<file path="src/rtl/tdm_demux_8.sv">
// tdm_demux_8: receive end of an 8-slot TDM serial link.
// Finds frame alignment from the slot-0 sync marker, tracks it, and
// presents each completed frame as an 8-bit word with a one-cycle valid.
//
// Slot handshake: a "slot event" is a rising clk edge with en=1. There is
// no back-pressure; every slot event is consumed. sync/din are ignored on
// cycles with en=0, and no state changes without a slot event.
//
// Alignment states:
//   HUNT    - waiting for any sync; slot counter held at 0
//   ACQUIRE - aligned but fewer than LOCK_FRAMES consecutive good syncs
//   LOCKED  - frames are delivered on the slot-7 event
// The current state is exposed on dbg_state for observation.
module tdm_demux_8 #(
  parameter int LOCK_FRAMES = 2
) (
  input  logic       clk,
  input  logic       rst_n,
  input  logic       en,
  input  logic       sync,
  input  logic       din,
  output logic [7:0] dout,
  output logic [2:0] sel,
  output logic       frame_vld,
  output logic       locked,
  output logic       sync_err,
  output logic [1:0] dbg_state
);

  typedef enum logic [1:0] {
    ST_HUNT    = 2'd0,
    ST_ACQUIRE = 2'd1,
    ST_LOCKED  = 2'd2
  } state_t;

  // Lock threshold in the width of the good-sync counter.
  localparam logic [3:0] LOCK_N = 4'(LOCK_FRAMES);

  // State reached on a fresh alignment (HUNT sync or early-sync realign).
  localparam state_t ST_ALIGNED = (LOCK_N == 4'd1) ? ST_LOCKED : ST_ACQUIRE;

  // Reset synchroniser: assertion is immediate, release is aligned to clk.
  logic [1:0] r_rst_pipe;
  logic       w_rst_n;

  // Registered state and datapath.
  state_t     r_state;
  logic [2:0] r_cnt;
  logic [3:0] r_good;
  logic [6:0] r_buf;     // slots 0..6 of the frame in progress
  logic [7:0] r_dout;
  logic       r_vld;
  logic       r_locked;
  logic       r_err;

  // Next-state values.
  state_t     w_state_nxt;
  logic [2:0] w_cnt_nxt;
  logic [3:0] w_good_nxt;
  logic [6:0] w_buf_nxt;
  logic [7:0] w_dout_nxt;
  logic       w_vld_nxt;
  logic       w_err_nxt;

  // Decoded slot conditions.
  logic       w_slot0;
  logic       w_slot7;
  logic [3:0] w_good_inc;

  // Two-flop reset release synchroniser.
  always_ff @(posedge clk or negedge rst_n) begin
    if (!rst_n) begin
      r_rst_pipe <= 2'b00;
    end else begin
      r_rst_pipe <= {r_rst_pipe[0], 1'b1};
    end
  end

  assign w_rst_n = r_rst_pipe[1];

  assign w_slot0    = (r_cnt == 3'd0);
  assign w_slot7    = (r_cnt == 3'd7);
  assign w_good_inc = (r_good == 4'hF) ? 4'hF : (r_good + 4'd1);

  // Next-state, counter, capture and delivery decisions for one slot event.
  always_comb begin
    w_state_nxt = r_state;
    w_cnt_nxt   = r_cnt;
    w_good_nxt  = r_good;
    w_buf_nxt   = r_buf;
    w_dout_nxt  = r_dout;
    w_vld_nxt   = 1'b0;
    w_err_nxt   = 1'b0;

    if (en) begin
      case (r_state)
        ST_HUNT: begin
          // Any sync marks slot 0 of a new frame.
          if (sync) begin
            w_buf_nxt   = {6'b0, din};
            w_cnt_nxt   = 3'd1;
            w_good_nxt  = 4'd1;
            w_state_nxt = ST_ALIGNED;
          end
        end

        ST_ACQUIRE, ST_LOCKED: begin
          if (w_slot0 && !sync) begin
            // Missing sync: alignment lost, start hunting again.
            w_err_nxt   = 1'b1;
            w_state_nxt = ST_HUNT;
            w_cnt_nxt   = 3'd0;
            w_good_nxt  = 4'd0;
          end else if (!w_slot0 && sync) begin
            // Early sync: trust the new marker, drop the partial frame.
            w_err_nxt   = 1'b1;
            w_buf_nxt   = {6'b0, din};
            w_cnt_nxt   = 3'd1;
            w_good_nxt  = 4'd1;
            w_state_nxt = ST_ALIGNED;
          end else if (w_slot0) begin
            // Good sync: this bit is slot 0 of the next frame.
            w_buf_nxt[0] = din;
            w_cnt_nxt    = 3'd1;
            w_good_nxt   = w_good_inc;
            if (w_good_inc >= LOCK_N) begin
              w_state_nxt = ST_LOCKED;
            end
          end else if (w_slot7) begin
            // Last slot: deliver only when locked.
            w_cnt_nxt = 3'd0;
            if (r_state == ST_LOCKED) begin
              w_dout_nxt = {din, r_buf};
              w_vld_nxt  = 1'b1;
            end
          end else begin
            // Ordinary data slot 1..6.
            for (int k = 1; k < 7; k++) begin
              if (r_cnt == 3'(k)) begin
                w_buf_nxt[k] = din;
              end
            end
            w_cnt_nxt = r_cnt + 3'd1;
          end
        end

        default: begin
          w_state_nxt = ST_HUNT;
          w_cnt_nxt   = 3'd0;
          w_good_nxt  = 4'd0;
        end
      endcase
    end
  end

  // State register.
  always_ff @(posedge clk or negedge w_rst_n) begin
    if (!w_rst_n) begin
      r_state <= ST_HUNT;
    end else begin
      r_state <= w_state_nxt;
    end
  end

  // Datapath and registered outputs.
  always_ff @(posedge clk or negedge w_rst_n) begin
    if (!w_rst_n) begin
      r_cnt    <= 3'd0;
      r_good   <= 4'd0;
      r_buf    <= 7'd0;
      r_dout   <= 8'd0;
      r_vld    <= 1'b0;
      r_locked <= 1'b0;
      r_err    <= 1'b0;
    end else begin
      r_cnt    <= w_cnt_nxt;
      r_good   <= w_good_nxt;
      r_buf    <= w_buf_nxt;
      r_dout   <= w_dout_nxt;
      r_vld    <= w_vld_nxt;
      r_locked <= (w_state_nxt == ST_LOCKED);
      r_err    <= w_err_nxt;
    end
  end

  assign dout      = r_dout;
  assign sel       = r_cnt;
  assign frame_vld = r_vld;
  assign locked    = r_locked;
  assign sync_err  = r_err;
  assign dbg_state = r_state;

endmodule

</file>
<file path="config.mk">
export PLATFORM = asap7
export DESIGN_NAME = tdm_demux_8
export DESIGN_NICKNAME = d
export VERILOG_FILES = /design/src/rtl/tdm_demux_8.sv
export SDC_FILE = /design/constraint.sdc
export NUM_CORES = 1
export LEC_CHECK = 0
export ABC_AREA = 1
export BUFFER_PORTS_ARGS = -buffer_cell BUFx2_ASAP7_75t_R
export CORE_MARGIN = 1.5
export CORE_UTILIZATION = 53
export CORNER = BC
export DETAILED_ROUTE_END_ITERATION = 7
export PLACE_DENSITY = 0.89
export SYNTH_ARGS = -nofsm -noshare
export SYNTH_HDL_FRONTEND = slang
export SYNTH_SLANG_ARGS = --single-unit
</file>
<file path="constraint.sdc">
# times in ps, capacitances in fF
create_clock -name clk -period 160 [get_ports clk]
set_input_delay 24 -clock clk [delete_from_list [all_inputs] [get_ports clk]]
set_output_delay 24 -clock clk [all_outputs]
set_load 0.5 [all_outputs]
</file>
# ---- After elaboration in Yosys (flattened, before gate mapping)
# Cells that the tools add are included.
dict set report op_classes {
  n_lt_le_gt_ge 1
  eq_ne 23
  n_reduce_logical 18
  n_mux 43
  n_addsub 2
  n_bitwise 3
}
# operator n
set op_table {}
lappend op_table {{7-bit AND reduction} 7}
lappend op_table {{3-bit inequality test (second input constant)} 9}
lappend op_table {{7-bit two-way mux} 3}
lappend op_table {{4-bit two-way mux} 5}
lappend op_table {{1-bit two-way mux} 18}
lappend op_table {{3-bit two-way mux} 5}
lappend op_table {{7-bit one-hot mux with 2 select lines} 1}
lappend op_table {{3-bit equality test (second input constant)} 4}
lappend op_table {{2-bit two-way mux} 6}
lappend op_table {{6-bit two-way mux} 2}
lappend op_table {{4-bit one-hot mux with 2 select lines} 1}
lappend op_table {{3-bit by 2-bit equality test with 1-bit output (second input constant)} 2}
lappend op_table {{3-bit one-hot mux with 2 select lines} 1}
lappend op_table {{5-bit AND reduction} 1}
lappend op_table {{4-bit by 1-bit adder with 4-bit output (second input constant)} 1}
lappend op_table {{2-bit equality test (second input constant)} 2}
lappend op_table {{4-bit equality test (second input constant)} 1}
lappend op_table {{4-bit by 2-bit >= comparator with 1-bit output (second input constant)} 1}
lappend op_table {{2-bit inequality test (second input constant)} 2}
lappend op_table {{4-bit inequality test (second input constant)} 1}
lappend op_table {{2-bit one-hot mux with 2 select lines} 1}
lappend op_table {{3-bit by 1-bit adder with 3-bit output (second input constant)} 1}
lappend op_table {{3-bit by 1-bit equality test with 1-bit output (second input constant)} 1}
lappend op_table {{3-bit logical NOT} 1}
lappend op_table {{other kinds (9)} 13}
dict set report totals {
  in_bits 5
  output_inout_bits 16
  wordCells 105
  ff_bits 29
}

# ---- Longest topological paths before layout
# Gate-level depths: netlist of run 1.
dict set report logic_depth {
  ltp_word 10
  ltp_mapped 9
  ltp_nobuf 7
}

# ---- Worst setup path after synthesis of run 1
# No wires, ideal clock.
dict set report synth_timing {
  kind {reg2reg}
  start {reg r_cnt[0], in the netlist sel[0]}
  end {reg r_buf[3]}
  arrival_ps 171.9
  slack_ps -26.8
  setup_ps 15.0
  path_buffers 1
  stages_incl_launch_ff 9
  t_required_ps 145.0
  cell_sequence {DFFASRHQNx1 > NAND2x1 > NOR2x1 > NAND2x1 > OAI21x1 > BUFx6f > NOR2x1 > NAND2x1 > NAND2x1}
}
dict set report synth_between {
  elab_chain_cells 6
  word_cells_on_any_way 14
  classes_between {eq/ne: 6; mux: 3; reduce/logical: 5}
}
# element line
set synth_lines {}
lappend synth_lines {{from (decl)} 48} ;# logic [2:0] r_cnt;
lappend synth_lines {{from (signal assigned)} 176} ;# r_cnt <= w_cnt_nxt;
lappend synth_lines {{3-bit logical NOT} 81} ;# assign w_slot0 = (r_cnt == 3'd0);
lappend synth_lines {{1-bit logical NOT} 114} ;# end else if (!w_slot0 && sync) begin
lappend synth_lines {{1-bit logical AND} 114}
lappend synth_lines {{7-bit two-way mux} 114}
lappend synth_lines {{7-bit two-way mux} 108} ;# if (w_slot0 && !sync) begin
lappend synth_lines {{7-bit one-hot mux with 2 select lines} 96} ;# case (r_state)
lappend synth_lines {{to (signal assigned)} 178} ;# r_buf <= w_buf_nxt;
lappend synth_lines {{to (decl)} 50} ;# logic [6:0] r_buf;
# Parallel ways exist; a longest one is shown, timed or not. The select of a mux whose other input is x is not followed.
# A chain may end at the register's enable or synchronous reset.

# ---- Final worst setup path of run 1
dict set report layout_timing {
  start {reg r_state[1], in the netlist dbg_state[1]}
  end {reg r_buf[3]}
}
dict set report layout_between {
  elab_chain_cells 4
  word_cells_on_any_way 12
  classes_between {eq/ne: 7; mux: 1; reduce/logical: 4}
}
# element line
set layout_lines {}
lappend layout_lines {{from (decl)} 47} ;# state_t r_state;
lappend layout_lines {{from (signal assigned)} 161} ;# r_state <= w_state_nxt;
lappend layout_lines {{2-bit equality test or 2-bit by 1-bit equality test with 1-bit output (tied branches)} 96}
lappend layout_lines {{2-bit OR reduction} 96}
lappend layout_lines {{3-bit inequality test (no source line), or another cell as far along} n/a}
lappend layout_lines {{7-bit AND reduction (no source line)} n/a}
# Parallel ways exist; a longest one is shown, timed or not.

==> results of run 1 <==
## path summary, 6_finish.rpt
kind                            endpoint  slack, ps     startpoint
max                             r_buf[3]         -8   dbg_state[1]
min                        r_rst_pipe[0]         11          rst_n
max reg2reg                     r_buf[3]         -8   dbg_state[1]
min reg2reg                r_rst_pipe[1]         32  r_rst_pipe[0]
max in group asynchronous      r_good[0]         90  r_rst_pipe[1]
min in group clk                r_buf[0]         12            din
## area by class of cell
type                    count  area, µm²  share of cell area
multi-input cells         119      12.25              0.3655
well taps                  50      1.458             0.04352
tie cells                  30      1.312             0.03916
inverters                  36      1.720             0.05135
repair buffers             56      4.870              0.1453
flip-flops and latches     29      10.99              0.3281
clock buffers               8     0.9040             0.02698
## Yosys cell counts (2+ instances only)
cell	number	area (µm²)
NAND2x1	31	2.712
AO21x1	12	1.050
INVx1	35	1.531
AND2x2	6	0.5249
DFFASRHQNx1	29	10.99
NOR2x1	27	2.362
AOI211x1	5	0.8748
XOR2x2	2	0.3208
BUFx6f	3	0.4374
OAI21x1	18	2.100
AOI21x1	4	0.4666
OA21x2	3	0.3062
## metrics by stage
stage | area, µm² | setup TNS, ps | instances | hold WS (ps)
2_1_floorplan | 26.83 | -189.0 | 219 | 7.097
3_3_place_gp | 31.41 | -7.432 | 310 | 17.38
3_5_place_dp | 31.41 | -38.02 | 310 | 17.48
4_1_cts | 33.08 | -77.49 | 326 | 9.957
5_1_grt | 33.50 | -185.7 | 328 | 9.755
6_report | 33.50 | -95.52 | 328 | 10.56
## routing by layer
| metal | wire [µm] | part of all wire | vias up | GRT usage |
|---|---|---|---|---|
| M1 | - | - | 731 | - |
| M2 | 177 | 0.38 | 1011 | 0.1324 |
| M3 | 242 | 0.52 | 77 | 0.1197 |
| M4 | 32 | 0.069 | 15 | 0.02219 |
| M5 | 10 | 0.022 | 0 | 0.01787 |
| M6 | 0 | 0 | 0 | 0 |
| M7 | 0 | 0 | - | 0 |
## sequential cells by signal, indices dropped and copies added, names as in the netlist
name        count
dbg_state       2
r_good          4
sync_err        1
frame_vld       1
r_buf           7
locked          1
dout            8
sel             3
r_rst_pipe      2
## where the power goes
group / leakage (µW) / switching (µW) / total [µW] / internal, µW
Combinational: 0.0131 / 496 / 895 / 399
Clock: 0.000718 / 93.7 / 227 / 134
Sequential: 0.00307 / 47.9 / 328 / 280
## worst register-to-register path, delay by kind of cell, from the launching register on
family	cells	stage delay, ps
DFF	1	53
AOI/OAI and AO/OA	1	11
xor gates and xnor gates	1	35
buffers and inverters	1	18
and+or+nand+nor	4	37
## kinds of logic (layout without fill, tap and decap cells)
family | after synthesis | after routing | synth area share
flops | 29 | 29 | 0.4323
compound gates | 46 | 46 | 0.2093
other cells | 1 | 30 | 0.001720
simple gates | 69 | 70 | 0.2431
xor+xnor | 3 | 3 | 0.01892
buf+inv | 42 | 100 | 0.09461
## repair_timing
action,4_1_cts,5_1_grt
setup endpoints to repair,21,24
pin swaps,14,14
endpoints found under the hold margin,3,0
setup buffers,3,2
hold buffers,4,0
resized for setup,5,8
cloned,2,0
==> run_results.csv, run 1 <==
group,metric,value,unit
logic_synthesis,synth_area_per_cell,0.1338,µm²
logic_synthesis,async_reset_ff_frac,1.000,
outcome,failed_checks,"negative setup slack",
pwr,p_leak,0.01693,µW
global_routing,grt_pass1_vias,1705,
die,die_h,9.926,µm
setup_path,worstPathArrival,191,ps
die,initial_core_util,0.5450,
timing,fin_crit,168.1,ps
pwr,irDropWorstVdd,9.331,mV
die,core-area,46.66,µm²
pwr,power.density,43280,nW/µm²
cells_and_area,nets,282,
setup_path,cp_slowest_cell,"DFFASRHQNx1",
setup_path,timing.critical_path.buf_inv,1,
setup_path,worstPathMaxFanout,6,
setup_path,reg2regPathDepth,7,
placement,gp_congestion,0.5005,
pwr,total_power,1450,µW
die,die_area,98.53,µm²
timing,maxSlewHeadroom,0.8012,
cells_and_area,final_layout_size_suffix_gt1_frac,0.3201,
cells_and_area,fillCellCount,254,
global_routing,grt-ovfl-total,0,
setup_path,crit_family,"flip-flops",
clock_network,clock_latency,36,ps
logic_synthesis,yosysSeqAreaShare,0.4323,
drt,ant_nets,0,
clock_network,cts_tree,"built",
timing,period_share,1.051,
drt,viasPerCell,5.591,
die,die_x,9.926,µm
clock_network,clk_pin_slew,20,ps
job,drv_cap,0,
clock_network,cts_num_sinks,29,
setup_path,worstSetupStartpointType,"register",
placement,port_buffers,20,
setup_path,path_class,"reg2reg",
clock_network,cts_made_buffers,5,
timing,worst_pin_slew,63.62,ps
drt,wl_per_cell,1.405,µm
cells_and_area,area_growth,31.76,%
timing,slew_violations,0,
clock_network,htreeDepth,2,
timing,clock.fmax,5948,MHz
cells_and_area,layout_commonest_cell,"NAND2x1",
setup_path,required,183,ps
placement,pre_cts_ws,-4.292,ps
global_routing,grt_max_degree,28,
global_routing,grt_pass1_wl,766,µm
placement,place_hpwl,343.2,µm
setup_path,max_stage_delay,53,ps
timing,setup_viol,21,
cells_and_area,mostFrequentLayoutCells,"31 x NAND2x1, 30 x INVx1, 30 x TIEHIx1, 29 x BUFx3, 29 x DFFASRHQNx1",
timing,finClkSkew,2.494,ps
clock_network,max-clock-path-buffers,2,
logic_synthesis,synthesis.area,25.43,µm²
cells_and_area,final_util,0.7181,
min_path,hold_class,"in2async",
timing,rsz0062_at_grt,"true",
setup_path,cpMostUsedCell,"NAND2x1",
drt,drtIter0Drc,29,
setup_path,crit_cells,7,
logic_synthesis,synth.distinct_cells,27,
logic_synthesis,syn-instance-count,190,
logic_synthesis,ys_ff_latch,29,
die,core.rowCount,25,
die,pin_count,21,
outcome,status,"finished, violations left",
logic_synthesis,yosys_warnings,1,
timing,hold_viol,0,
setup_path,cp-end-kind,"register",
drt,vias,1834,
timing,setup_ws,-8.138,ps
drt,drt_first_pass_iters,2,
setup_path,crit_chain,"XNOR2x2 -> NOR2x2 -> OAI21x1 -> BUFx6f -> NOR2x1 -> NAND2x1 -> NAND2x1",
logic_synthesis,synth_flop_cell,"DFFASRHQNx1",
drt,finalWirelength,461,µm
cells_and_area,diodes,0,
drt,drcViolationCount,0,
global_routing,grtUsageTotal,0.06005,
clock_network,root_buffer,"BUFx2",
No activity file was read; power rests on OpenSTA's default activity.
==> inputs of run 2 (changes only) <==
--- a/config.mk
+++ b/config.mk
@@ -8,10 +8,11 @@
 export ABC_AREA = 1
 export BUFFER_PORTS_ARGS = -buffer_cell BUFx2_ASAP7_75t_R
 export CORE_MARGIN = 1.5
-export CORE_UTILIZATION = 53
+export CORE_UTILIZATION = 40
 export CORNER = BC
+export CTS_CLUSTER_DIAMETER = 5
 export DETAILED_ROUTE_END_ITERATION = 7
-export PLACE_DENSITY = 0.89
+export PLACE_DENSITY = 0.73
 export SYNTH_ARGS = -nofsm -noshare
 export SYNTH_HDL_FRONTEND = slang
 export SYNTH_SLANG_ARGS = --single-unit
==> run 2 against run 1 <==
The flow still finishes with violations (negative setup slack); first-iteration DRC count increased by 14%; clock-buffer cell count fell by 1; flip-flop and latch count is the same; clock skew is 0.34 ps higher; via count shrank 6.0%; critical endpoint is now r_buf[1]; highest routed layer unchanged.
==> run_results.csv, run 2 (synthesis results as in run 1) <==
group,metric,value,unit
outcome,status,"finished, violations left",
outcome,failed_checks,"negative setup slack",
setup_path,required,184,ps
setup_path,path_class,"reg2reg",
placement,place_hpwl,337.2,µm
drt,wl_m3,205,µm
timing,clock.fmax,5773,MHz
clock_network,max-clock-path-buffers,2,
timing,period_share,1.083,
timing,setup_ws,-13.22,ps
timing,worst_pin_slew,61.79,ps
die,pin_count,21,
pwr,intPower,791.4,µW
setup_path,cpMostUsedCell,"NAND2x1",
cells_and_area,fillCellCount,356,
drt,drtIter0Drc,33,
clock_network,clk_pin_slew,22,ps
clock_network,root_buffer,"BUFx2",
cells_and_area,final_util,0.5412,
drt,ant_nets,0,
die,core-area,62.15,µm²
cells_and_area,diodes,0,
setup_path,crit_chain,"XNOR2x2 -> NOR2x2 -> OAI21x1 -> BUFx6f -> NOR2x1 -> NAND2x1 -> NAND2x1",
setup_path,cp_slowest_cell,"DFFASRHQNx1",
timing,maxSlewHeadroom,0.8069,
cells_and_area,mostFrequentLayoutCells,"31 x NAND2x1, 30 x INVx1, 30 x BUFx3, 30 x TIEHIx1, 29 x DFFASRHQNx1",
cells_and_area,largest_reg_flops,8,
die,die_area,120.4,µm²
placement,port_buffers,20,
drt,wl_per_cell,1.293,µm
cells_and_area,nets,281,
drt,m4_length,25,µm
pwr,p_clk_frac,0.164,
pwr,pwr-share-seq,0.232,
global_routing,grtUsageTotal,0.04634,
clock_network,cts_tree,"built",
pwr,combPwrFrac,0.603,
timing,rsz0062_at_grt,"true",
cells_and_area,regArea,10.99,µm²
die,die_h,10.97,µm
timing,hold_viol,0,
cells_and_area,multiInputGateArea,12.39,µm²
die,die_x,10.97,µm
timing,fin_crit,173.2,ps
placement,pre_cts_ws,-9.269,ps
job,drv_cap,0,
drt,drt_first_pass_iters,2,
setup_path,timing.critical_path.buf_inv,1,
global_routing,grt-ovfl-total,0,
global_routing,grt_pass1_vias,1688,
clock_network,cts_made_buffers,5,
timing,setup_viol,23,
die,initial_core_util,0.4091,
die,core.rowCount,29,
cells_and_area,final_layout_size_suffix_gt1_frac,0.3177,
setup_path,max_stage_delay,59,ps
setup_path,worstSetupStartpointType,"register",
setup_path,worstPathMaxFanout,6,
cells_and_area,area_growth,32.28,%
clock_network,clock_latency,37,ps
drt,finalWirelength,433,µm
setup_path,cp-end-kind,"register",
drt,drcViolationCount,0,
cells_and_area,layout_commonest_cell,"NAND2x1",
min_path,hold_class,"in2async",
global_routing,grt_max_degree,28,
timing,slew_violations,0,
setup_path,crit_family,"flip-flops",
clock_network,htreeDepth,2,
drt,viasPerCell,5.146,
clock_network,cts_num_sinks,29,
timing,finClkSkew,2.836,ps
setup_path,rrSetupSlack,-13,ps
pwr,p_sw_frac,0.4436,
pwr,irDropWorstVdd,8.736,mV
setup_path,worstPathArrival,197,ps
pwr,switchingPower,630.9,µW
drt,wl_m2,188,µm
global_routing,grt_pass1_wl,734,µm
pwr,total_power,1422,µW
placement,gp_congestion,0.5593,
pwr,p_leak,0.01686,µW
drt,vias,1724,
pwr,power.density,42290,nW/µm²
run 2: cell type report:
| cell class | instances | share of cell area |
|---|---|---|
| clock buffer | 7 | 0.02471 |
| clock inverter | 1 | 0.002601 |
| inverter | 36 | 0.05158 |
| multi-input combinational | 120 | 0.3684 |
| sequential | 29 | 0.3268 |
| tap | 58 | 0.05028 |
| tie | 30 | 0.03901 |
| timing repair buffer | 54 | 0.1365 |
run 2: final timing paths:
path	start	endpoint	depth (start not counted)
min reg2reg	r_rst_pipe[0]	r_rst_pipe[1]	1
max	dbg_state[1]	r_buf[1]	7
min	rst_n	r_rst_pipe[1]	4
max reg2reg	dbg_state[1]	r_buf[1]	7
max in group asynchronous	r_rst_pipe[1]	locked	2
min in group clk	en	sel[1]	2
run 2: stage by stage:
stage	instances	TNS [ps]	hold WS (ps)	area (µm²)
final	335	-152.9	9.550	33.64
after CTS	333	-183.7	7.701	33.21
after global placement	319	-75.10	17.40	31.67
after detailed placement	319	-111.4	17.56	31.67
after floorplan	219	-189.0	7.097	26.83
after global routing	335	-269.8	6.547	33.64
run 2: repair_timing:
| action | CTS | global route |
|---|---|---|
| hold buffers | 4 | 0 |
| setup endpoints to repair | 24 | 28 |
| hold endpoints to repair | 3 | 0 |
| resized for setup | 7 | 8 |
| cloned | 1 | 2 |
| pin swaps | 10 | 5 |
| setup buffers | 2 | 0 |
run 2: worst min-delay path, delay by kind of cell:
kind	cells	cell delay, ps
buf+inv	4	45
run 2: power groups by stage:
stage | registers, µW | logic, µW | clock network, µW
global placement | 334 | 811 | 0
floorplan | 332 | 620 | 0
detailed placement | 337 | 815 | 0
global route | 335 | 900 | 246
finish | 331 | 858 | 234
CTS | 330 | 851 | 237
run 2: per-layer routing:
metal / up-vias / share of wire / global-route usage
M4: 15 / 0.058 / 0.01347
M7: - / 0 / 0
M6: 0 / 0 / 0
M3: 57 / 0.47 / 0.08912
M2: 922 / 0.43 / 0.1014
M5: 0 / 0.032 / 0.02206
M1: 730 / - / -
==> inputs of run 3 (changes only) <==
--- a/config.mk
+++ b/config.mk
@@ -8,11 +8,11 @@
 export ABC_AREA = 1
 export BUFFER_PORTS_ARGS = -buffer_cell BUFx2_ASAP7_75t_R
 export CORE_MARGIN = 1.5
-export CORE_UTILIZATION = 40
+export CORE_UTILIZATION = 51
 export CORNER = BC
 export CTS_CLUSTER_DIAMETER = 5
 export DETAILED_ROUTE_END_ITERATION = 7
-export PLACE_DENSITY = 0.73
+export PLACE_DENSITY = 0.79
 export SYNTH_ARGS = -nofsm -noshare
 export SYNTH_HDL_FRONTEND = slang
 export SYNTH_SLANG_ARGS = --single-unit
==> run 3 against run 2 <==
The flow still finishes with violations (negative setup slack); non-clock buffer count unchanged; critical path type unchanged; final cell count is 2.7% lower; via count up 3.4%; combinational power hardly changed; hold slack better by 2.3 ps; flip-flop and latch count stayed put; largest cell class unchanged; design area down 1.3%; register-to-register slack improved by 5 ps; clock skew increased by 0.13 ps; core utilization increased by 16 points; worst setup slack improved by 5.3 ps.
==> run_results.csv, run 3 (synthesis results as in run 1) <==
group,metric,value,unit
drt,ant_nets,0,
min_path,hold_class,"in2reg",
cells_and_area,mostFrequentLayoutCells,"32 x INVx1, 32 x NAND2x1, 30 x TIEHIx1, 29 x BUFx3, 29 x DFFASRHQNx1",
timing,slew_violations,0,
timing,fin_crit,168.0,ps
cells_and_area,diodes,0,
pwr,intPower,791.9,µW
setup_path,cp_slowest_cell,"DFFASRHQNx1",
timing,period_share,1.050,
die,die_area,101.2,µm²
drt,drt_first_pass_iters,2,
clock_network,cts_made_buffers,5,
global_routing,grt-ovfl-total,0,
global_routing,grt_pass1_wl,743,µm
die,pin_count,21,
timing,worst_pin_slew,59.80,ps
global_routing,grt_pass1_vias,1730,
global_routing,grtUsageTotal,0.05775,
drt,drcViolationCount,0,
die,core.rowCount,25,
drt,drtIter0Drc,10,
pwr,combPwrFrac,0.606,
pwr,irDropWorstVdd,9.020,mV
placement,pre_cts_ws,-6.175,ps
setup_path,rrSetupSlack,-8,ps
setup_path,max_stage_delay,53,ps
drt,wl_m3,218,µm
cells_and_area,final_layout_size_suffix_gt1_frac,0.3080,
setup_path,path_class,"reg2reg",
job,drv_cap,0,
timing,maxSlewHeadroom,0.8131,
clock_network,clock_latency,36,ps
pwr,p_sw_frac,0.4409,
cells_and_area,nets,280,
setup_path,crit_family,"flip-flops",
setup_path,timing.critical_path.buf_inv,1,
outcome,status,"finished, violations left",
setup_path,worstPathArrival,191,ps
setup_path,worstPathMaxFanout,6,
clock_network,htreeDepth,2,
clock_network,clk_pin_slew,21,ps
drt,finalWirelength,435,µm
setup_path,cpMostUsedCell,"NAND2x1",
clock_network,max-clock-path-buffers,2,
pwr,total_power,1416,µW
timing,setup_viol,22,
pwr,p_leak,0.01657,µW
drt,m4_length,33,µm
clock_network,cts_num_sinks,29,
timing,rsz0062_at_grt,"true",
timing,hold_viol,0,
pwr,p_clk_frac,0.162,
setup_path,required,183,ps
setup_path,cp-end-kind,"register",
die,initial_core_util,0.5366,
pwr,switchingPower,624.4,µW
die,die_x,10.06,µm
placement,port_buffers,20,
setup_path,crit_chain,"XNOR2x2 -> NOR2x2 -> OAI21x1 -> BUFx6f -> NOR2x1 -> NAND2x1 -> NAND2x1",
outcome,failed_checks,"negative setup slack",
timing,finClkSkew,2.963,ps
placement,gp_congestion,0.4950,
clock_network,root_buffer,"BUFx2",
die,core-area,47.39,µm²
timing,setup_ws,-7.954,ps
clock_network,cts_tree,"built",
pwr,pwr-share-seq,0.232,
drt,viasPerCell,5.469,
cells_and_area,largest_reg_flops,8,
setup_path,worstSetupStartpointType,"register",
drt,vias,1783,
die,die_h,10.06,µm
placement,place_hpwl,334.1,µm
drt,wl_per_cell,1.334,µm
cells_and_area,area_growth,30.50,%
pwr,power.density,42680,nW/µm²
timing,clock.fmax,5954,MHz
global_routing,grt_max_degree,28,
drt,wl_m2,171,µm
## run 3: cell types whose count changed in the layout (fill, tap and decap cells not counted), sizes merged
| cell | change |
|---|---|
| INV | -1 |
| NAND2 | -1 |
| BUF | +1 |
## run 3: area by class of cell
| class | count | area (µm²) |
|---|---|---|
| tie cells | 30 | 1.312 |
| clock buffers | 8 | 0.9040 |
| inverters | 36 | 1.691 |
| fillers | 249 | 14.20 |
| multi-input cells | 119 | 12.25 |
| flip-flops and latches | 29 | 10.99 |
| repair buffers | 54 | 4.578 |
| well taps | 50 | 1.458 |
## run 3: worst register-to-register path, delay by kind of cell (launching register included)
| kind | cells | stage delay (ps) |
|---|---|---|
| xor+xnor | 1 | 36 |
| flops | 1 | 53 |
| buf+inv | 1 | 18 |
| compound gates | 1 | 11 |
| simple gates | 4 | 37 |
## run 3: path summary, 6_finish.rpt
kind / from / to / cells after the start
worst min-delay path: din / r_buf[0] / 3
worst max register to register: dbg_state[0] / r_buf[5] / 7
min in group asynchronous: rst_n / r_rst_pipe[0] / 4
worst min register to register: r_rst_pipe[0] / r_rst_pipe[1] / 1
max in group asynchronous: r_rst_pipe[1] / r_good[1] / 2
worst max-delay path: dbg_state[0] / r_buf[5] / 7
## run 3: stage by stage
step                cell area (µm²)  utilization  hold slack [ps]  instances  TNS [ps]
floorplan                     26.83            -            7.097        219    -189.0
global placement              31.43       0.6634            17.38        311    -14.15
detailed placement            31.43       0.6634            17.51        311    -47.85
CTS                           32.85       0.6932            10.20        325    -113.3
global route                  33.18       0.7003            11.16        326    -235.6
finish                        33.18       0.7003            11.87        326    -111.7
## run 3: layer usage
metal | share of wire | GRT usage | vias up
M7 | 0 | 0 | -
M6 | 0 | 0 | 0
M5 | 0.025 | 0.01626 | 0
M4 | 0.076 | 0.01934 | 13
M3 | 0.50 | 0.1217 | 81
M2 | 0.39 | 0.1225 | 962
M1 | - | - | 727
## run 3: repair_timing
item / CTS / global route
hold buffers: 4 / 0
pin swaps: 8 / 5
setup buffers: 1 / 2
endpoints found under the setup margin: 23 / 26
gates resized for setup: 4 / 6
cloned: 2 / 0
hold endpoints to repair: 3 / 0
## run 3: power groups by stage
stage | registers (µW) | logic (µW) | clock network [µW]
after floorplan | 332 | 620 | 0
after global placement | 334 | 815 | 0
after detailed placement | 336 | 821 | 0
after CTS | 329 | 840 | 232
after global routing | 333 | 896 | 240
final | 329 | 858 | 230
